--- src/rtl/cpu_pkg.sv ---
// Shared pipeline definitions: control-bit positions, MEM-stage FSM states
// and the operation codes that steer the MEM/WB output bundle register.
package cpu_pkg;

    localparam int DATA_W = 32;

    // WB control bit positions
    localparam int REGWRITE = 1;
    localparam int MEMTOREG = 0;

    // M control bit positions
    localparam int MEMREAD  = 1;
    localparam int MEMWRITE = 0;

    typedef enum logic {
        ST_IDLE,
        ST_BUSY
    } state_t;

    // What the output bundle register does at the next edge
    typedef enum logic [1:0] {
        OUT_PASS,    // load WB/ALU/RegDst and the supplied read data
        OUT_FAULT,   // load ALU/RegDst, squash WB, clear read data, flag error
        OUT_BUBBLE,  // squash WB only
        OUT_ABORT    // squash WB, clear read data, flag error
    } out_op_t;

    // Exactly one of MemRead/MemWrite selects a memory access
    function automatic logic is_access(input logic [1:0] m);
        return m[MEMREAD] ^ m[MEMWRITE];
    endfunction

    // Both control bits set, or a word access that is not word aligned
    function automatic logic is_illegal(input logic [1:0] m, input logic [1:0] addr_lo);
        return (m == 2'b11) || (is_access(m) && (addr_lo != 2'b00));
    endfunction

endpackage

--- src/rtl/mem_stage_ctrl_if.sv ---
// Data-memory request/acknowledge bus between the MEM stage and its memory.
interface mem_stage_ctrl_if #(
    parameter int DATA_W = cpu_pkg::DATA_W
);

    logic              mem_req;
    logic              mem_we;
    logic [DATA_W-1:0] mem_addr;
    logic [DATA_W-1:0] mem_wdata;
    logic              mem_ack;
    logic [DATA_W-1:0] mem_rdata;

    modport master (
        output mem_req,
        output mem_we,
        output mem_addr,
        output mem_wdata,
        input  mem_ack,
        input  mem_rdata
    );

    modport slave (
        input  mem_req,
        input  mem_we,
        input  mem_addr,
        input  mem_wdata,
        output mem_ack,
        output mem_rdata
    );

endinterface

--- src/rtl/mem_stage_ctrl_out_reg.sv ---
// MEM/WB-side output bundle register; one op code per cycle decides whether
// the bundle loads, becomes a bubble, or reports a fault.
module mem_wb_out_reg
    import cpu_pkg::*;
#(
    parameter int DATA_W = cpu_pkg::DATA_W
) (
    input  logic              clk_i,
    input  logic              rst_i,
    input  out_op_t           op_i,
    input  logic [1:0]        WB_i,
    input  logic [DATA_W-1:0] ALUresult_i,
    input  logic [4:0]        RegDst_i,
    input  logic [DATA_W-1:0] rdata_i,
    output logic [1:0]        WB_o,
    output logic [DATA_W-1:0] ReadData_o,
    output logic [DATA_W-1:0] ALUresult_o,
    output logic [4:0]        RegDst_o,
    output logic              err_o
);

    logic [1:0]        wb_d,     wb_q;
    logic [DATA_W-1:0] rdata_d,  rdata_q;
    logic [DATA_W-1:0] alu_d,    alu_q;
    logic [4:0]        regdst_d, regdst_q;
    logic              err_d,    err_q;

    // NOTE: every signal gets a default before the case so no path leaves it unassigned (no latch).
    always_comb begin
        wb_d     = wb_q;
        rdata_d  = rdata_q;
        alu_d    = alu_q;
        regdst_d = regdst_q;
        err_d    = 1'b0;

        unique case (op_i)
            OUT_PASS: begin
                wb_d     = WB_i;
                rdata_d  = rdata_i;
                alu_d    = ALUresult_i;
                regdst_d = RegDst_i;
            end
            OUT_FAULT: begin
                wb_d[REGWRITE] = 1'b0;
                wb_d[MEMTOREG] = 1'b0;
                rdata_d        = '0;
                alu_d          = ALUresult_i;
                regdst_d       = RegDst_i;
                err_d          = 1'b1;
            end
            OUT_BUBBLE: begin
                wb_d[REGWRITE] = 1'b0;
                wb_d[MEMTOREG] = 1'b0;
            end
            OUT_ABORT: begin
                wb_d[REGWRITE] = 1'b0;
                wb_d[MEMTOREG] = 1'b0;
                rdata_d        = '0;
                err_d          = 1'b1;
            end
            default: ;
        endcase
    end

    // NOTE: sequential state uses non-blocking assignments so all flops update together at the edge.
    always_ff @(posedge clk_i or posedge rst_i) begin
        if (rst_i) begin
            wb_q     <= '0;
            rdata_q  <= '0;
            alu_q    <= '0;
            regdst_q <= '0;
            err_q    <= 1'b0;
        end else begin
            wb_q     <= wb_d;
            rdata_q  <= rdata_d;
            alu_q    <= alu_d;
            regdst_q <= regdst_d;
            err_q    <= err_d;
        end
    end

    assign WB_o        = wb_q;
    assign ReadData_o  = rdata_q;
    assign ALUresult_o = alu_q;
    assign RegDst_o    = regdst_q;
    assign err_o       = err_q;

endmodule

--- src/rtl/mem_stage_ctrl.sv ---
// MEM-stage access controller: consumes the EX/MEM latch, runs one req/ack
// data-memory transaction at a time and stalls upstream while it is pending.
module mem_stage_ctrl
    import cpu_pkg::*;
#(
    parameter int DATA_W = cpu_pkg::DATA_W,
    parameter int TO_CYC = 255,
    parameter int TO_W   = 8
) (
    input  logic                     clk_i,
    input  logic                     rst_i,
    input  logic [1:0]               WB_i,
    input  logic [1:0]               M_i,
    input  logic [DATA_W-1:0]        ALUresult_i,
    input  logic [DATA_W-1:0]        WriteData_i,
    input  logic [4:0]               RegDst_i,
    output logic                     stall_o,
    mem_stage_ctrl_if.master         mem_if,
    output logic [1:0]               WB_o,
    output logic [DATA_W-1:0]        ReadData_o,
    output logic [DATA_W-1:0]        ALUresult_o,
    output logic [4:0]               RegDst_o,
    output logic                     err_o
);

    localparam logic [TO_W-1:0] CNT_LAST = TO_W'(TO_CYC - 1);

    state_t            state_d, state_q;
    logic              req_d,   req_q;
    logic              we_d,    we_q;
    logic [DATA_W-1:0] addr_d,  addr_q;
    logic [DATA_W-1:0] wdata_d, wdata_q;
    logic [TO_W-1:0]   cnt_d,   cnt_q;

    logic              access;
    logic              illegal;
    logic              stall;
    out_op_t           out_op;
    logic [DATA_W-1:0] rdata_sel;

    assign access  = is_access(M_i);
    assign illegal = is_illegal(M_i, ALUresult_i[1:0]);

    always_comb begin
        state_d   = state_q;
        req_d     = req_q;
        we_d      = we_q;
        addr_d    = addr_q;
        wdata_d   = wdata_q;
        cnt_d     = cnt_q;
        stall     = 1'b0;
        out_op    = OUT_PASS;
        rdata_sel = '0;

        unique case (state_q)
            ST_IDLE: begin
                if (illegal) begin
                    out_op = OUT_FAULT;
                end else if (access) begin
                    stall   = 1'b1;
                    state_d = ST_BUSY;
                    req_d   = 1'b1;
                    we_d    = M_i[MEMWRITE];
                    addr_d  = ALUresult_i;
                    wdata_d = WriteData_i;
                    cnt_d   = '0;
                    out_op  = OUT_BUBBLE;
                end
            end
            ST_BUSY: begin
                // Ack takes priority over a timeout landing on the same cycle
                if (mem_if.mem_ack) begin
                    rdata_sel = we_q ? '0 : mem_if.mem_rdata;
                    req_d     = 1'b0;
                    state_d   = ST_IDLE;
                end else if (cnt_q == CNT_LAST) begin
                    out_op  = OUT_ABORT;
                    req_d   = 1'b0;
                    state_d = ST_IDLE;
                end else begin
                    stall  = 1'b1;
                    cnt_d  = cnt_q + 1'b1;
                    out_op = OUT_BUBBLE;
                end
            end
            default: state_d = ST_IDLE;
        endcase
    end

    always_ff @(posedge clk_i or posedge rst_i) begin
        if (rst_i) begin
            state_q <= ST_IDLE;
            req_q   <= 1'b0;
            we_q    <= 1'b0;
            addr_q  <= '0;
            wdata_q <= '0;
            cnt_q   <= '0;
        end else begin
            state_q <= state_d;
            req_q   <= req_d;
            we_q    <= we_d;
            addr_q  <= addr_d;
            wdata_q <= wdata_d;
            cnt_q   <= cnt_d;
        end
    end

    // Upstream must not see a stall while the stage is being reset
    assign stall_o          = stall && !rst_i;
    assign mem_if.mem_req   = req_q;
    assign mem_if.mem_we    = we_q;
    assign mem_if.mem_addr  = addr_q;
    assign mem_if.mem_wdata = wdata_q;

    mem_wb_out_reg #(
        .DATA_W (DATA_W)
    ) u_out_reg (
        .clk_i       (clk_i),
        .rst_i       (rst_i),
        .op_i        (out_op),
        .WB_i        (WB_i),
        .ALUresult_i (ALUresult_i),
        .RegDst_i    (RegDst_i),
        .rdata_i     (rdata_sel),
        .WB_o        (WB_o),
        .ReadData_o  (ReadData_o),
        .ALUresult_o (ALUresult_o),
        .RegDst_o    (RegDst_o),
        .err_o       (err_o)
    );

endmodule

--- src/flat_wrapper.sv ---
// flat-port wrapper written by rule: the top's interface ports become plain ports
module mem_stage_ctrl_flat import cpu_pkg::*;
#(
    parameter int DATA_W = cpu_pkg::DATA_W,
    parameter int TO_CYC = 255,
    parameter int TO_W   = 8
)
  (clk_i, rst_i, WB_i, M_i, ALUresult_i, WriteData_i, RegDst_i, stall_o, WB_o, ReadData_o, ALUresult_o, RegDst_o, err_o, mem_if_mem_req, mem_if_mem_we, mem_if_mem_addr, mem_if_mem_wdata, mem_if_mem_ack, mem_if_mem_rdata);
  mem_stage_ctrl_if #(.DATA_W(DATA_W)) mem_if_i ();
  input  logic clk_i;
  input  logic rst_i;
  input  logic [1:0] WB_i;
  input  logic [1:0] M_i;
  input  logic [DATA_W-1:0] ALUresult_i;
  input  logic [DATA_W-1:0] WriteData_i;
  input  logic [4:0] RegDst_i;
  output logic stall_o;
  output logic [1:0] WB_o;
  output logic [DATA_W-1:0] ReadData_o;
  output logic [DATA_W-1:0] ALUresult_o;
  output logic [4:0] RegDst_o;
  output logic err_o;
  output wire logic [$bits(mem_if_i.mem_req)-1:0] mem_if_mem_req;
  output wire logic [$bits(mem_if_i.mem_we)-1:0] mem_if_mem_we;
  output wire logic [$bits(mem_if_i.mem_addr)-1:0] mem_if_mem_addr;
  output wire logic [$bits(mem_if_i.mem_wdata)-1:0] mem_if_mem_wdata;
  input wire logic [$bits(mem_if_i.mem_ack)-1:0] mem_if_mem_ack;
  input wire logic [$bits(mem_if_i.mem_rdata)-1:0] mem_if_mem_rdata;
  assign mem_if_mem_req = mem_if_i.mem_req;
  assign mem_if_mem_we = mem_if_i.mem_we;
  assign mem_if_mem_addr = mem_if_i.mem_addr;
  assign mem_if_mem_wdata = mem_if_i.mem_wdata;
  assign mem_if_i.mem_ack = mem_if_mem_ack;
  assign mem_if_i.mem_rdata = mem_if_mem_rdata;
  mem_stage_ctrl #(.DATA_W(DATA_W), .TO_CYC(TO_CYC), .TO_W(TO_W)) u_core (.clk_i(clk_i), .rst_i(rst_i), .WB_i(WB_i), .M_i(M_i), .ALUresult_i(ALUresult_i), .WriteData_i(WriteData_i), .RegDst_i(RegDst_i), .stall_o(stall_o), .mem_if(mem_if_i), .WB_o(WB_o), .ReadData_o(ReadData_o), .ALUresult_o(ALUresult_o), .RegDst_o(RegDst_o), .err_o(err_o));
endmodule
--- config.mk ---
export PLATFORM = ihp-sg13g2
export DESIGN_NAME = mem_stage_ctrl_flat
export DESIGN_NICKNAME = d
export VERILOG_FILES = /design/src/rtl/cpu_pkg.sv /design/src/rtl/mem_stage_ctrl_if.sv /design/src/rtl/mem_stage_ctrl_out_reg.sv /design/src/rtl/mem_stage_ctrl.sv /design/src/flat_wrapper.sv
export SDC_FILE = /design/constraint.sdc
export NUM_CORES = 1
export LEC_CHECK = 0
export ABC_AREA = 1
export ABC_CLOCK_PERIOD_IN_PS = 3050
export BUFFER_PORTS_ARGS = -buffer_cell sg13g2_buf_2
export CELL_PAD_IN_SITES_DETAIL_PLACEMENT = 0
export CELL_PAD_IN_SITES_GLOBAL_PLACEMENT = 1
export CORE_ASPECT_RATIO = 1.5
export CORE_MARGIN = 20
export CORE_UTILIZATION = 36
export CTS_BUF_LIST = sg13g2_buf_4
export CTS_CLUSTER_DIAMETER = 120
export DETAILED_ROUTE_END_ITERATION = 8
export PLACE_DENSITY = 0.76
export SLEW_MARGIN = 20
export SYNTH_ARGS = -nofsm -noshare
export SYNTH_HDL_FRONTEND = slang
export SYNTH_SLANG_ARGS = --single-unit
--- constraint.sdc ---
create_clock -name clk_i -period 3.05 [get_ports clk_i]
set_input_delay 0.4575 -clock clk_i [delete_from_list [all_inputs] [get_ports clk_i]]
set_output_delay 0.4575 -clock clk_i [all_outputs]
set_load 0.02 [all_outputs]
--- ihp-sg13g2_excerpts/config.mk ---
# Some lines of ihp-sg13g2/config.mk
# A value set with ?= is a default, which the design's own settings replace.
export DONT_USE_CELLS += \
sg13g2_lgcp_1 \
sg13g2_sighold \
sg13g2_slgcp_1 \
sg13g2_dfrbp_2
export CORE_MARGIN ?= 17.5
export PLACE_DENSITY ?= 0.65
export MIN_ROUTING_LAYER    ?= Metal2
export MAX_ROUTING_LAYER    ?= Metal5
--- ihp-sg13g2_excerpts/tech.lef ---
# Some lines of ihp-sg13g2/lef/sg13g2_tech.lef
LAYER Metal2
  TYPE ROUTING ;
  DIRECTION VERTICAL ;
  PITCH 0.48 ;
  WIDTH 0.20 ;
END Metal2
LAYER Metal3
  TYPE ROUTING ;
  DIRECTION HORIZONTAL ;
  PITCH 0.42 ;
  WIDTH 0.20 ;
END Metal3
LAYER Metal4
  TYPE ROUTING ;
  DIRECTION VERTICAL ;
  PITCH 0.48 ;
  WIDTH 0.20 ;
END Metal4
LAYER Metal5
  TYPE ROUTING ;
  DIRECTION HORIZONTAL ;
  PITCH 0.42 ;
  WIDTH 0.20 ;
END Metal5
# Some lines of ihp-sg13g2/lef/sg13g2_stdcell.lef
SITE CoreSite
  CLASS CORE ;
  SIZE 0.48 BY 3.78 ;
END CoreSite
--- ihp-sg13g2_excerpts/setRC.tcl ---
# Some lines of ihp-sg13g2/setRC.tcl
# Resistance in kohm and capacitance in pF, per um of wire. Final timing uses extracted values instead.
set_layer_rc -layer Metal2 -resistance 2.53519E-03 -capacitance 1.69121E-04
set_layer_rc -layer Metal3 -resistance 1.54329E-03 -capacitance 1.82832E-04
set_layer_rc -layer Metal4 -resistance 6.31424E-04 -capacitance 1.66454E-04
set_layer_rc -layer Metal5 -resistance 6.84051E-04 -capacitance 8.57431E-05
set_wire_rc -signal -resistance 2.07259E-03 -capacitance 1.73072E-04
set_wire_rc -clock -resistance 2.48603E-03 -capacitance 1.44812E-04
--- ihp-sg13g2_excerpts/cells.lib ---
/* An excerpt, not the whole library; the values are those that the flow read. It holds, for a
   selection of cell families, the type with the most instances after synthesis (run 1). It also
   covers part of the worst setup path after layout (run 1). Some of that path's arcs have their
   delay table, in full. Where several tables fit an arc's edges, the slowest sets its delay; tables
   that set no delay on this path are left out. Everything else is left out. */
/* ihp-sg13g2/lib/sg13g2_stdcell_typ_1p20V_25C.lib */
library (sg13g2_stdcell_typ_1p20V_25C) {
  delay_model : table_lookup;
  capacitive_load_unit (1,pf);
  leakage_power_unit : "1pW";
  time_unit : "1ns";
  voltage_unit : "1V";
  nom_temperature : 25;
  nom_voltage : 1.2;
  operating_conditions (sg13g2_stdcell_typ_1p20V_25C) {
    process : 1;
    temperature : 25;
    voltage : 1.2;
  }
  lu_table_template (TIMING_DELAY_7x7ds1) {
    variable_1 : input_net_transition;
    variable_2 : total_output_net_capacitance;
  }
  cell (sg13g2_a21oi_2) {
    area : 14.5152;
    pin (Y) {
      direction : "output";
      function : "!((A1*A2)+B1)";
      timing () {
        related_pin : "B1";
        timing_sense : negative_unate;
        timing_type : combinational;
        when : "(A1 * !A2)";
        cell_rise (TIMING_DELAY_7x7ds1) {
          index_1 ("0.0186, 0.0966, 0.174, 0.3294, 0.6408, 1.263, 2.5074");
          index_2 ("0.001, 0.0468, 0.078, 0.1296, 0.216, 0.36, 0.6");
          values ( \
            "0.0401992, 0.177198, 0.267732, 0.416975, 0.666553, 1.08196, 1.77466", \
            "0.0660543, 0.212434, 0.303201, 0.452871, 0.702881, 1.11871, 1.81278", \
            "0.0811689, 0.246335, 0.338157, 0.487712, 0.737717, 1.15453, 1.84717", \
            "0.101726, 0.305888, 0.406276, 0.560024, 0.810386, 1.22611, 1.91903", \
            "0.129708, 0.396979, 0.519972, 0.694218, 0.957056, 1.37613, 2.06865", \
            "0.166471, 0.522301, 0.680492, 0.899651, 1.20706, 1.66057, 2.36242", \
            "0.214104, 0.6855, 0.900527, 1.18816, 1.58371, 2.13, 2.91472" \
          );
        }
      }
    }
    pin (A1) {
      direction : "input";
      capacitance : 0.00581304;
    }
    pin (A2) {
      direction : "input";
      capacitance : 0.00608028;
    }
    pin (B1) {
      direction : "input";
      capacitance : 0.00564011;
    }
  }
  cell (sg13g2_dfrbpq_1) {
    area : 48.9888;
    cell_leakage_power : 510.516;
    pin (Q) {
      direction : "output";
      function : "IQ";
    }
    pin (CLK) {
      direction : "input";
      capacitance : 0.00276968;
    }
    pin (D) {
      direction : "input";
      capacitance : 0.00141962;
    }
    pin (RESET_B) {
      direction : "input";
      capacitance : 0.00508666;
    }
    ff (IQ,IQN) {
      clear : "RESET_B'";
      clocked_on : "CLK";
      next_state : "D";
    }
  }
  cell (sg13g2_inv_1) {
    area : 5.4432;
    cell_leakage_power : 63.0032;
    pin (Y) {
      direction : "output";
      function : "!(A)";
    }
    pin (A) {
      direction : "input";
      capacitance : 0.00286745;
    }
  }
  cell (sg13g2_mux2_1) {
    area : 18.144;
    cell_leakage_power : 246.339;
    pin (X) {
      direction : "output";
      function : "(!S*A0)+(S*A1)";
    }
    pin (A0) {
      direction : "input";
      capacitance : 0.00278055;
    }
    pin (A1) {
      direction : "input";
      capacitance : 0.00288461;
    }
    pin (S) {
      direction : "input";
      capacitance : 0.00505031;
    }
  }
  cell (sg13g2_nand2_1) {
    area : 7.2576;
    cell_leakage_power : 81.2456;
    pin (Y) {
      direction : "output";
      function : "!(A*B)";
    }
    pin (A) {
      direction : "input";
      capacitance : 0.00288593;
    }
    pin (B) {
      direction : "input";
      capacitance : 0.00297812;
    }
  }
  cell (sg13g2_nor2_1) {
    area : 7.2576;
    pin (Y) {
      direction : "output";
      function : "!(A+B)";
      timing () {
        related_pin : "B";
        timing_sense : negative_unate;
        timing_type : combinational;
        cell_rise (TIMING_DELAY_7x7ds1) {
          index_1 ("0.0186, 0.0966, 0.174, 0.3294, 0.6408, 1.263, 2.5074");
          index_2 ("0.001, 0.0234, 0.039, 0.0648, 0.108, 0.18, 0.3");
          values ( \
            "0.0354437, 0.167884, 0.257977, 0.406183, 0.654438, 1.06774, 1.75696", \
            "0.0583183, 0.203188, 0.293381, 0.442158, 0.690831, 1.10461, 1.79402", \
            "0.0706742, 0.236449, 0.327929, 0.476635, 0.725244, 1.14, 1.82824", \
            "0.0875366, 0.294866, 0.395804, 0.54924, 0.798443, 1.21217, 1.90141", \
            "0.110238, 0.382659, 0.507416, 0.682432, 0.944948, 1.36212, 2.05097", \
            "0.139966, 0.503209, 0.664244, 0.885028, 1.19355, 1.64636, 2.34522", \
            "0.178398, 0.659607, 0.878351, 1.16965, 1.5666, 2.11326, 2.89652" \
          );
        }
      }
    }
    pin (A) {
      direction : "input";
      capacitance : 0.00304068;
    }
    pin (B) {
      direction : "input";
      capacitance : 0.00291906;
    }
  }
  cell (sg13g2_o21ai_1) {
    area : 9.072;
    cell_leakage_power : 126.64;
    pin (Y) {
      direction : "output";
      function : "!((A1+A2)*B1)";
    }
    pin (A1) {
      direction : "input";
      capacitance : 0.00337155;
    }
    pin (A2) {
      direction : "input";
      capacitance : 0.0033406;
    }
    pin (B1) {
      direction : "input";
      capacitance : 0.00320963;
    }
  }
}
# Use of the excerpt's cells after synthesis (run 1)
[synth_cell_usage] cell="nand2_1" n=169 total_area_um2=1226.5
[synth_cell_usage] cell="dfrbpq_1" n=147 total_area_um2=7201.4
[synth_cell_usage] cell="o21ai_1" n=70 total_area_um2=635.0
[synth_cell_usage] cell="inv_1" n=49 total_area_um2=266.7
[synth_cell_usage] cell="mux2_1" n=32 total_area_um2=580.6
[synth_cell_usage] cell="a21oi_2" n=2 total_area_um2=29.0
[synth_cell_usage] cell="nor2_1" n=2 total_area_um2=14.5
[synth_cell_usage] cell="types not in the excerpt (17)" n=88 total_area_um2=1152.1
[synth_cell_usage] cell="all cells" n=559 total_area_um2=11105.9

# Slew, load and delay along the final worst setup path (run 1)
# Loads are pin plus wire capacitance. Wire resistance can move a delay away from a plain table lookup.
[layout_path_start] kind="register to output" launch_clk_at_ns=0.3677
[layout_arcs] cell="dfrbpq_1" pins="CLK -> Q" edges="rise -> fall" input_wire_delay_ns=0.0000 in_slew_ns=0.0365 fanout=6 load_pF=0.0389 cell_delay_ns=0.2520
[layout_arcs] cell="a21oi_2" pins="B1 -> Y" edges="fall -> rise" input_wire_delay_ns=0.0006 in_slew_ns=0.1241 fanout=5 load_pF=0.0252 cell_delay_ns=0.1522
[layout_arcs] cell="nor2b_1" pins="B_N -> Y" edges="rise -> rise" input_wire_delay_ns=0.0004 in_slew_ns=0.1368 fanout=7 load_pF=0.0555 cell_delay_ns=0.4312
[layout_arcs] cell="nor2_2" pins="A -> Y" edges="rise -> fall" input_wire_delay_ns=0.0022 in_slew_ns=0.4644 fanout=8 load_pF=0.0390 cell_delay_ns=0.2281
[layout_arcs] cell="nor2_1" pins="B -> Y" edges="fall -> rise" input_wire_delay_ns=0.0005 in_slew_ns=0.1579 fanout=1 load_pF=0.0031 cell_delay_ns=0.0835
[layout_arcs] cell="buf_2" pins="A -> X" edges="rise -> rise" input_wire_delay_ns=0.0000 in_slew_ns=0.0684 fanout=1 load_pF=0.0254 cell_delay_ns=0.1175
[layout_capture] arrival_ns=1.6364 required_time_ns=2.5925 setup_slack_ns=0.9561

==> reports/summary.log, run 1 <==
qor: status.run_status complete, but fails checks
qor: status.violations_in_the_final_reports max-fanout violations
qor: power_and_ir_drop.fin_total_pwr 4.92 mW
qor: setup_path.cp_data_arrival_time 1.64 ns
qor: setup_path.path_cells a21oi_2, nor2b_1, nor2_2, nor2_1, buf_2
qor: floorplanning.die_width 183 um
qor: power_and_ir_drop.seq_power_share 62.6%
qor: synth.synth_ff_type dfrbpq_1
qor: synth.synthMostInstantiatedCell nand2_1
qor: placed_design.pre_cts_ws 0.961 ns
qor: sta.max_freq 0.478 GHz
qor: setup_path.ff2ff_setup_slack 1.31 ns
qor: synth.ys_top_cells_by_count 169 x nand2_1, 147 x dfrbpq_1, 70 x o21ai_1, 49 x inv_1
qor: routing.drt_iter0_markers 141
qor: setup_path.worstPathMaxFanout 8
qor: sta.rel_slew_slack 81.5%
qor: setup_path.worst_path_max_delay_cell nor2b_1
qor: routing.route.final.wire_length 25000 um
qor: power_and_ir_drop.sw_frac_of_total 21.3%
qor: power_and_ir_drop.power.density_cell_area 351 nW/um^2
qor: worst_hold_path.min-delay-path-class in2reg
qor: flow_run.cap_violations 0
qor: floorplanning.design.core.area 30300 um^2
qor: finish.final_layout_size_suffix_gt1_share 37.8%
qor: setup_path.cp_slowest_stage_delay 0.43 ns
qor: sta.finalWorstPathRequiredPeriod 2.09 ns
qor: setup_path.critPathCaptureType output pin
qor: power_and_ir_drop.vdd_ir_drop_max 0.00564 V
qor: synth.netlist_instances 559
qor: sta.fin_worst_skew 0.0139 ns
qor: setup_path.worst-setup-path-type reg2out
qor: routing.postRouteAntennaNets 0
qor: global_routing.overflow_after_grt 0
qor: setup_path.critPathTopFamily simple AND/OR/NAND/NOR gates
qor: sta.finalSetupTns 0 ns
qor: floorplanning.pin_count 247
qor: clock_network.cts-hold-fix-buffers 0
qor: clock_network.cts_buffer_depth 3
qor: clock_network.cts.repair_timing.setup_buffer_count 0
qor: synth.seq_area_frac_synth 64.8%
qor: global_routing.grt_antenna_before_repair 0
qor: floorplanning.floorplan.die_area 46800 um^2
qor: sta.rsz_0062_raised_after_global_routing false
qor: finish.final_nets 996
qor: finish.layout-area-overhead-vs-synth 26.4%
qor: floorplanning.tapcell.inserted 0
qor: power_and_ir_drop.power_frac_comb 14.8%
qor: routing.post_drt_wl_per_cell 27.8 um
qor: global_routing.grt_overall_usage 7.11%
qor: clock_network.path_clk_slew 0.04 ns
qor: synth.syn-cell-area 11100 um^2
qor: setup_path.worst_ep_required_time 2.59 ns
qor: global_routing.first_global_vias 5082
qor: placed_design.gpl.final_weighted_congestion 0.563
qor: sta.tcrit_tclk_final 68.7%
qor: clock_network.cts-buffers-inserted 49
qor: floorplanning.floorplan.initialDensity 36.7%
qor: clock_network.tritoncts done
qor: clock_network.cts.repair.resized 0
qor: synth.cell_taking_the_most_area_after_synthesis dfrbpq_1
qor: clock_network.clk-insertion-delay-late 0.38 ns
qor: floorplanning.fp-row-count 56
qor: global_routing.grt_first_pass_wirelength 37000 um
qor: synth.synth-warning-count 1
qor: setup_path.startpoint_type register
qor: clock_network.cts.sink_count 147
qor: routing.routed_via_density 5.24
qor: power_and_ir_drop.power.share.clock 22.7%
qor: power_and_ir_drop.static-leakage-power 1090 nW
qor: placed_design.port_buffers 246
qor: sta.fanout_violations 1
qor: sta.tightestPinTransition 0.464 ns
qor: routing.dr_total_vias 4712
qor: synth.synth.ff_latch_count 147
qor: clock_network.htree_levels 5
qor: power_and_ir_drop.switching_power 1.05 mW
qor: sta.setup_violations 0
qor: floorplanning.die_height 255 um
qor: sta.timing.final.hold_violations 0
qor: finish.layout.cell_area.non_filler 14000 um^2
qor: clock_network.ctsRootBufferMaster buf_4
qor: setup_path.cp.buffers_inverters 1
qor: synth.postSynthAreaPerCell 19.9 um^2
qor: routing.post-route-drc-count 0
qor: sta.drv_slew 0
qor: power_and_ir_drop.internal_power 3.87 mW
qor: global_routing.grt_start_max_net_pins 17
qor: routing.detail_route.first_pass.iterations 4
qor: synth.post_synth_main_area_contributors dfrbpq_1 65%, nand2_1 11%, o21ai_1 5.7%
qor: sta.timing.final.ws_setup 0.956 ns
qor: synth.synth.top_cell.area_share 64.8%
qor: synth.ys_types 24
qor: finish.antenna_cells 0
qor: synth.synth_nets 667
qor: placed_design.dpl.hpwl 20000 um
qor: placed_design.detailed_place.area 13300 um^2
[cell usage in the layout (no fill, tap or decap), types with 2 or more instances in the layout]
cell	count
inv_1	61
nand2_1	169
nor2_1	2
nor2_2	4
nor3_1	3
nor2b_1	5
nand3_1	4
buf_2	246
dfrbpq_1	147
inv_2	4
nor3_2	2
nand2_2	32
nand2b_1	2
buf_1	59
buf_4	49
o21ai_1	70
mux2_1	32
a21oi_1	3
a21oi_2	2
[cell families after synthesis]
group / share of synthesized area (%)
simple gates: 16.4
mux: 5.23
flops: 64.8
compound gates: 6.32
buf+inv: 7.24
[layer usage]
layer | global-route usage [%] | wire, um | vias up
Metal1 | - | - | 2551
Metal2 | 17.8 | 13600 | 2140
Metal3 | 11.4 | 11300 | 21
Metal4 | 0 | 113 | 0
Metal5 | 0 | 0 | -
[flip-flops by register name (all words and copies together) (netlist names)]
register and flops:
u_core.u_out_reg.ReadData_o 32, u_core.mem_if.mem_addr 32, u_core.mem_if.mem_wdata 32, u_core.cnt_q 8
u_core.mem_if.mem_we 1, u_core.mem_if.mem_req 1, u_core.u_out_reg.err_o 1, u_core.state_q 1
u_core.u_out_reg.ALUresult_o 32, u_core.u_out_reg.WB_o 2, u_core.u_out_reg.RegDst_o 5
[power groups by stage]
stage	sequential, mW	combinational, mW	clock (mW)
after floorplan	3.25	0.261	0
after global placement	3.11	0.727	0
after detailed placement	3.11	0.738	0
after CTS	3.08	0.739	1.15
after global routing	3.10	0.785	1.24
final	3.08	0.726	1.11
[worst paths after layout]
| path | start | to | cells past startpoint |
|---|---|---|---|
| hold reg to reg | u_core.mem_if.mem_addr[0] | u_core.mem_if.mem_addr[0] | 1 |
| setup / recovery | u_core.state_q | stall_o | 5 |
| setup reg to reg | u_core.state_q | u_core.mem_if.mem_wdata[20] | 5 |
| max in group asynchronous | rst_i | u_core.mem_if.mem_wdata[10] | 5 |
| hold / removal | mem_if_mem_rdata[7] | u_core.u_out_reg.ReadData_o[7] | 3 |
| min in group asynchronous | rst_i | u_core.u_out_reg.WB_o[0] | 3 |
[area by class of cell]
cell class,instances,area [um^2]
fillers,1837,16200
flip-flops and latches,147,7200
repair buffers,305,2660
inverters,52,290
clock buffers,49,711
clock inverters,13,70.8
multi-input cells,333,3100
[worst min-delay path, cell delays in order]
cell     delay [ns]
buf_2          0.06
nand2_1        0.03
nand2_1        0.04
[stage by stage]
| stage | instances | utilization (%) | hold slack, ns |
|---|---|---|---|
| floorplan | 559 | - | 0.276 |
| global placement | 837 | 43.8 | 0.267 |
| detailed placement | 837 | 43.8 | 0.267 |
| CTS | 899 | 46.4 | 0.213 |
| global route | 899 | 46.4 | 0.190 |
| finish | 899 | 46.4 | 0.243 |
Power figures use the tool's default switching activity.
==> run 2: changes to the inputs <==
--- a/config.mk
+++ b/config.mk
@@ -6,17 +6,17 @@
 export NUM_CORES = 1
 export LEC_CHECK = 0
 export ABC_AREA = 1
-export ABC_CLOCK_PERIOD_IN_PS = 3050
+export ABC_CLOCK_PERIOD_IN_PS = 2150
 export BUFFER_PORTS_ARGS = -buffer_cell sg13g2_buf_2
 export CELL_PAD_IN_SITES_DETAIL_PLACEMENT = 0
 export CELL_PAD_IN_SITES_GLOBAL_PLACEMENT = 1
 export CORE_ASPECT_RATIO = 1.5
 export CORE_MARGIN = 20
-export CORE_UTILIZATION = 36
+export CORE_UTILIZATION = 40
 export CTS_BUF_LIST = sg13g2_buf_4
 export CTS_CLUSTER_DIAMETER = 120
 export DETAILED_ROUTE_END_ITERATION = 8
-export PLACE_DENSITY = 0.76
+export PLACE_DENSITY = 0.8
 export SLEW_MARGIN = 20
 export SYNTH_ARGS = -nofsm -noshare
 export SYNTH_HDL_FRONTEND = slang
==> constraint.sdc (replaced) <==
create_clock -name clk_i -period 2.15 [get_ports clk_i]
set_input_delay 0.3225 -clock clk_i [delete_from_list [all_inputs] [get_ports clk_i]]
set_output_delay 0.3225 -clock clk_i [all_outputs]
set_load 0.02 [all_outputs]
==> reports/summary.log, run 2 (synthesis results as in run 1) <==
qor: setup_path.worstPathMaxFanout 8 [unchanged]
qor: floorplanning.tapcell.inserted 0 [unchanged]
qor: clock_network.path_clk_slew 0.04 ns [about the same]
qor: sta.finalWorstPathRequiredPeriod 1.73 ns
qor: power_and_ir_drop.power.density_cell_area 494 nW/um^2 [+41%]
qor: routing.routed_via_density 5.24 [about the same]
qor: clock_network.cts.sink_count 147 [unchanged]
qor: setup_path.critPathMostFrequentCell nor2_2
qor: power_and_ir_drop.power_frac_comb 14.9% [about the same]
qor: global_routing.grt_first_pass_wirelength 37000 um [unchanged]
qor: routing.postRouteAntennaNets 0 [unchanged]
qor: global_routing.grt_overall_usage 7.72% [+0.61 points]
qor: worst_hold_path.min-delay-path-class in2reg
qor: placed_design.pre_cts_ws 0.543 ns [-0.418 ns]
qor: setup_path.worst_path_max_delay_cell dfrbpq_1
qor: clock_network.htree_levels 5 [unchanged]
qor: routing.route.final.wire_length 24700 um [-1.0%]
qor: power_and_ir_drop.vdd_ir_drop_max 0.0177 V [+210%]
qor: clock_network.cts-hold-fix-buffers 0 [unchanged]
qor: sta.fin_worst_skew 0.0111 ns [-0.00278 ns]
qor: floorplanning.floorplan.initialDensity 40.8% [+4.1 points]
qor: status.violations_in_the_final_reports max-fanout violations
qor: finish.layout-area-overhead-vs-synth 26.7%
qor: global_routing.grt_antenna_before_repair 0 [unchanged]
qor: floorplanning.fp-row-count 53 [-5.4%]
qor: placed_design.gpl.final_weighted_congestion 0.596 [+5.9%]
qor: setup_path.path_cells inv_2, nor2_2, inv_1, a21oi_2, nor2_2, nor2_1, buf_2
qor: routing.route.layer.metal2.wl 13700 um [+0.65%]
qor: routing.dr_total_vias 4737 [+0.53%]
qor: clock_network.cts.repair.resized 0 [unchanged]
qor: global_routing.grt_start_max_net_pins 17 [unchanged]
qor: flow_run.cap_violations 0 [unchanged]
qor: clock_network.cts_buffer_depth 3 [unchanged]
qor: sta.max_freq 0.578 GHz
qor: clock_network.clk-insertion-delay-late 0.38 ns [about the same]
qor: sta.timing.final.hold_violations 0 [unchanged]
qor: clock_network.cts-buffers-inserted 49 [unchanged]
qor: setup_path.critPathCaptureType output pin
qor: sta.tcrit_tclk_final 80.4%
qor: floorplanning.die_height 244 um [-4.3%]
qor: setup_path.worst_ep_required_time 1.83 ns [-0.76 ns]
qor: finish.final_nets 1001 [+0.50%]
qor: clock_network.cts.repair_timing.setup_buffer_count 0 [unchanged]
qor: power_and_ir_drop.power.share.clock 22.1% [-0.6 points]
qor: routing.detail_route.first_pass.iterations 4 [unchanged]
qor: setup_path.startpoint_type register
qor: sta.rsz_0062_raised_after_global_routing false
qor: finish.layout.filler_cells 1546 [-16%]
qor: routing.drt_iter0_markers 169 [+20%]
qor: sta.finalSetupTns 0 ns [unchanged]
qor: routing.route.metal4.wl 230 um [+100%]
qor: sta.setup_violations 0 [unchanged]
qor: sta.tightestPinTransition 0.254 ns [-0.211 ns]
qor: floorplanning.design.core.area 27200 um^2 [-10%]
qor: power_and_ir_drop.internal_power 5.49 mW [+42%]
qor: sta.drv_slew 0 [unchanged]
qor: finish.final_common_cell buf_2
qor: floorplanning.die_width 176 um [-4.0%]
qor: setup_path.cp_data_arrival_time 1.41 ns [-0.23 ns]
qor: clock_network.ctsRootBufferMaster buf_4
qor: placed_design.port_buffers 246 [unchanged]
qor: finish.mostFrequentLayoutCells 248 x buf_2, 169 x nand2_1, 147 x dfrbpq_1, 70 x o21ai_1, 62 x buf_1
qor: setup_path.worst-setup-path-type reg2out
qor: finish.antenna_cells 0 [unchanged]
qor: sta.timing.final.ws_setup 0.420 ns [-0.536 ns]
qor: floorplanning.floorplan.die_area 43000 um^2 [-8.2%]
qor: finish.final_layout_size_suffix_gt1_share 37.8% [about the same]
qor: setup_path.cp_slowest_stage_delay 0.26 ns [-0.17 ns]
qor: power_and_ir_drop.switching_power 1.46 mW [+39%]
qor: global_routing.overflow_after_grt 0 [unchanged]
qor: power_and_ir_drop.static-leakage-power 907 nW [-17%]
qor: sta.rel_slew_slack 89.9% [+8.4 points]
qor: placed_design.dpl.hpwl 20200 um [+1.1%]
qor: power_and_ir_drop.sw_frac_of_total 21.0% [-0.34 points]
qor: status.run_status complete, but fails checks
qor: routing.post_drt_wl_per_cell 27.3 um [-1.6%]
qor: routing.wl_metal3 10800 um [-4.1%]
qor: sta.fanout_violations 1 [unchanged]
qor: floorplanning.pin_count 247 [unchanged]
qor: power_and_ir_drop.seq_power_share 63.0% [+0.4 points]
qor: clock_network.tritoncts done
qor: routing.post-route-drc-count 0 [unchanged]
qor: global_routing.first_global_vias 5196 [+2.2%]
-- run 2: worst max-delay path, delay by kind of cell, from the launching register on --
family | cells | cell delay (ns)
AOI/OAI and AO/OA | 1 | 0.14
buffers and inverters | 3 | 0.30
DFF | 1 | 0.26
and+or+nand+nor | 3 | 0.32
-- run 2: power by group through the flow --
stage / Clock, mW / Sequential [mW] / Combinational (mW)
floorplan: 0 / 4.61 / 0.370
global placement: 0 / 4.41 / 1.02
detailed placement: 0 / 4.42 / 1.04
CTS: 1.58 / 4.39 / 1.05
global route: 1.70 / 4.41 / 1.12
finish: 1.54 / 4.38 / 1.03
-- run 2: final cells by class --
class                   instances  area, um^2  share of cell area, %
flip-flops and latches        147        7200                   51.2
inverters                      52         290                   2.06
repair buffers                310        2700                   19.2
clock buffers                  49         711                   5.05
multi-input cells             333        3100                   22.0
clock inverters                13        70.8                  0.503
-- run 2: final timing paths --
kind                            slack [ns]                               to                       from  cells after the start
min in group asynchronous             0.22                  u_core.cnt_q[0]                      rst_i                      2
worst max-delay path                  0.42                          stall_o             u_core.state_q                      7
max in group asynchronous             1.30  u_core.u_out_reg.ALUresult_o[3]                      rst_i                      5
worst max register to register        0.76      u_core.mem_if.mem_wdata[26]             u_core.state_q                      5
worst min-delay path                  0.11         u_core.u_out_reg.WB_o[1]                    WB_i[1]                      3
worst min register to register        0.28        u_core.mem_if.mem_addr[0]  u_core.mem_if.mem_addr[0]                      1
-- run 2: metal layers --
metal / up-vias / share of wire [%] / GRT usage, %
Metal1: 2564 / - / -
Metal2: 2137 / 55 / 19.7
Metal3: 36 / 44 / 12.1
Metal4: 0 / 0.93 / 0.0427
Metal5: - / 0 / 0
-- run 2: through the flow --
stage                     cell area, um^2  hold slack [ns]  std cells  util (%)  total power, mW
after global placement              13300            0.271        842      48.8             5.43
after CTS                           14100           0.0884        904      51.7             7.01
after floorplan                     11100            0.276        559         -             4.98
after detailed placement            13300            0.275        842      48.8             5.46
final                               14100            0.108        904      51.7             6.95
after global routing                14100           0.0515        904      51.7             7.24
==> run 3: changes to the inputs <==
--- a/config.mk
+++ b/config.mk
@@ -6,7 +6,7 @@
 export NUM_CORES = 1
 export LEC_CHECK = 0
 export ABC_AREA = 1
-export ABC_CLOCK_PERIOD_IN_PS = 2150
+export ABC_CLOCK_PERIOD_IN_PS = 1800
 export BUFFER_PORTS_ARGS = -buffer_cell sg13g2_buf_2
 export CELL_PAD_IN_SITES_DETAIL_PLACEMENT = 0
 export CELL_PAD_IN_SITES_GLOBAL_PLACEMENT = 1
==> constraint.sdc (replaced) <==
create_clock -name clk_i -period 1.8 [get_ports clk_i]
set_input_delay 0.27 -clock clk_i [delete_from_list [all_inputs] [get_ports clk_i]]
set_output_delay 0.27 -clock clk_i [all_outputs]
set_load 0.02 [all_outputs]
==> reports/summary.log, run 3 (synthesis results as in run 1) <==
qor: status.run_status complete, but fails checks
qor: status.violations_in_the_final_reports max-fanout violations
qor: finish.final-seq-area 7200 um^2 [about the same]
qor: sta.tcrit_tclk_final 90.4%
qor: worst_hold_path.min-delay-path-class in2reg
qor: floorplanning.pin_count 247 [unchanged]
qor: routing.drt_iter0_markers 229 [+36%]
qor: floorplanning.fp-row-count 53 [unchanged]
qor: sta.finalWorstPathRequiredPeriod 1.63 ns
qor: finish.multiInputGateArea 3100 um^2 [unchanged]
qor: power_and_ir_drop.vdd_ir_drop_max 0.00811 V [-54%]
qor: sta.fanout_violations 1 [unchanged]
qor: clock_network.ctsRootBufferMaster buf_4
qor: clock_network.htree_levels 5 [unchanged]
qor: setup_path.worst_ep_required_time 1.53 ns [-0.30 ns]
qor: placed_design.gpl.final_weighted_congestion 0.595 [-0.22%]
qor: global_routing.grt-busiest-layer Metal2
qor: sta.setup_violations 0 [unchanged]
qor: clock_network.path_clk_slew 0.04 ns [about the same]
qor: sta.rel_slew_slack 90.7% [+0.86 points]
qor: clock_network.tritoncts done
qor: setup_path.worst-setup-path-type reg2out
qor: global_routing.grt_overall_usage 7.92% [+0.20 points]
qor: finish.antenna_cells 0 [unchanged]
qor: floorplanning.design.core.area 27200 um^2 [unchanged]
qor: global_routing.first_global_vias 5125 [-1.4%]
qor: placed_design.pre_cts_ws 0.303 ns [-0.240 ns]
qor: finish.final_layout_size_suffix_gt1_share 38.6% [+0.77 points]
qor: global_routing.globalRoutemetal3Util 11.6% [-0.45 points]
qor: global_routing.grt_util_metal2 21.3% [+1.6 points]
qor: finish.mostFrequentLayoutCells 253 x buf_2, 169 x nand2_1, 146 x dfrbpq_1, 70 x o21ai_1, 61 x inv_1
qor: setup_path.critPathCaptureType output pin
qor: floorplanning.die_width 176 um [unchanged]
qor: clock_network.cts.repair_timing.setup_buffer_count 0 [unchanged]
qor: floorplanning.tapcell.inserted 0 [unchanged]
qor: clock_network.cts.repair.resized 0 [unchanged]
qor: global_routing.grt_first_pass_wirelength 37800 um [+2.1%]
qor: power_and_ir_drop.fin_total_pwr 8.32 mW [+20%]
qor: sta.max_freq 0.614 GHz
qor: clock_network.clk-insertion-delay-late 0.38 ns [about the same]
qor: routing.dr_total_vias 4812 [+1.6%]
qor: finish.final_common_cell buf_2
qor: sta.timing.final.hold_violations 0 [unchanged]
qor: flow_run.cap_violations 0 [unchanged]
qor: sta.timing.final.ws_setup 0.173 ns [-0.248 ns]
qor: placed_design.dpl.hpwl 20600 um [+2.0%]
qor: placed_design.detailed_place.area 13300 um^2 [+0.12%]
qor: routing.postRouteAntennaNets 0 [unchanged]
qor: floorplanning.floorplan.die_area 43000 um^2 [unchanged]
qor: routing.post-route-drc-count 0 [unchanged]
qor: finish.layout-area-overhead-vs-synth 26.9%
qor: routing.routed_via_density 5.32 [+1.6%]
qor: routing.detail_route.first_pass.iterations 4 [unchanged]
qor: finish.layout.cell_area.non_filler 14100 um^2 [+0.13%]
qor: clock_network.cts-buffers-inserted 49 [unchanged]
qor: global_routing.grt.metal4_usage 0% [-0.043 points]
qor: sta.fin_worst_skew 0.00758 ns [-0.00354 ns]
qor: sta.drv_slew 0 [unchanged]
qor: sta.rsz_0062_raised_after_global_routing false
qor: clock_network.cts.sink_count 147 [unchanged]
qor: floorplanning.die_height 244 um [unchanged]
qor: setup_path.worstPathMaxFanout 8 [unchanged]
qor: finish.final_nets 1001 [unchanged]
qor: routing.route.final.wire_length 25300 um [+2.3%]
qor: placed_design.port_buffers 246 [unchanged]
qor: power_and_ir_drop.static-leakage-power 896 nW [-1.2%]
qor: clock_network.cts_buffer_depth 3 [unchanged]
qor: sta.tightestPinTransition 0.232 ns [-0.0215 ns]
qor: setup_path.cp_data_arrival_time 1.36 ns [-0.05 ns]
qor: finish.layout.filler_cells 1584 [+2.5%]
qor: setup_path.startpoint_type register
qor: power_and_ir_drop.power.density_cell_area 590 nW/um^2 [+20%]
qor: global_routing.overflow_after_grt 0 [unchanged]
qor: floorplanning.floorplan.initialDensity 40.8% [unchanged]
qor: global_routing.grt_antenna_before_repair 0 [unchanged]
qor: global_routing.grt_start_max_net_pins 17 [unchanged]
qor: clock_network.cts-hold-fix-buffers 0 [unchanged]
qor: sta.finalSetupTns 0 ns [unchanged]
qor: routing.post_drt_wl_per_cell 28.0 um [+2.3%]
-- run 3: report_power, final --
part | switching, mW | internal, mW | total, mW
clock network | 0.821 | 1.01 | 1.84
logic | 0.732 | 0.517 | 1.25
registers | 0.199 | 5.03 | 5.23
total | 1.75 | 6.56 | 8.32
-- run 3: area by class of cell --
cell class	count	share of cell area, %
sequential	147	51.1
multi-input combinational	333	22.0
timing repair buffer	310	19.3
clock buffer	49	5.05
inverter	52	2.06
clock inverter	13	0.502
-- run 3: stage by stage --
stage	hold slack [ns]	std cells	util, %
floorplan	0.276	559	-
global placement	0.271	842	48.9
detailed placement	0.279	842	48.9
CTS	0.0365	904	51.8
global route	0.0158	904	51.8
finish	0.0564	904	51.8
-- run 3: final timing paths --
path | start | endpoint | slack (ns) | depth (start not counted)
setup / recovery | u_core.state_q | stall_o | 0.17 | 7
max in group asynchronous | rst_i | u_core.u_out_reg.ALUresult_o[13] | 1.01 | 5
hold / removal | mem_if_mem_rdata[15] | u_core.u_out_reg.ReadData_o[15] | 0.06 | 3
hold reg to reg | u_core.mem_if.mem_addr[0] | u_core.mem_if.mem_addr[0] | 0.29 | 1
setup reg to reg | u_core.state_q | u_core.mem_if.mem_wdata[9] | 0.56 | 5
min in group asynchronous | rst_i | u_core.u_out_reg.ReadData_o[0] | 0.32 | 3
-- run 3: layer usage --
layer / wire length (um) / vias up / part of all wire, %
Metal1: - / 2565 / -
Metal2: 14200 / 2177 / 56
Metal3: 10600 / 70 / 42
Metal4: 513 / 0 / 2.0
Metal5: 0 / - / 0
-- run 3: worst max-delay path, stage by stage, from the launching register on --
cell,delay [ns]
dfrbpq_2,0.23
inv_2,0.07
nor2_2,0.09
inv_1,0.10
a21oi_2,0.15
nor2_2,0.14
nor2_1,0.09
buf_2,0.12
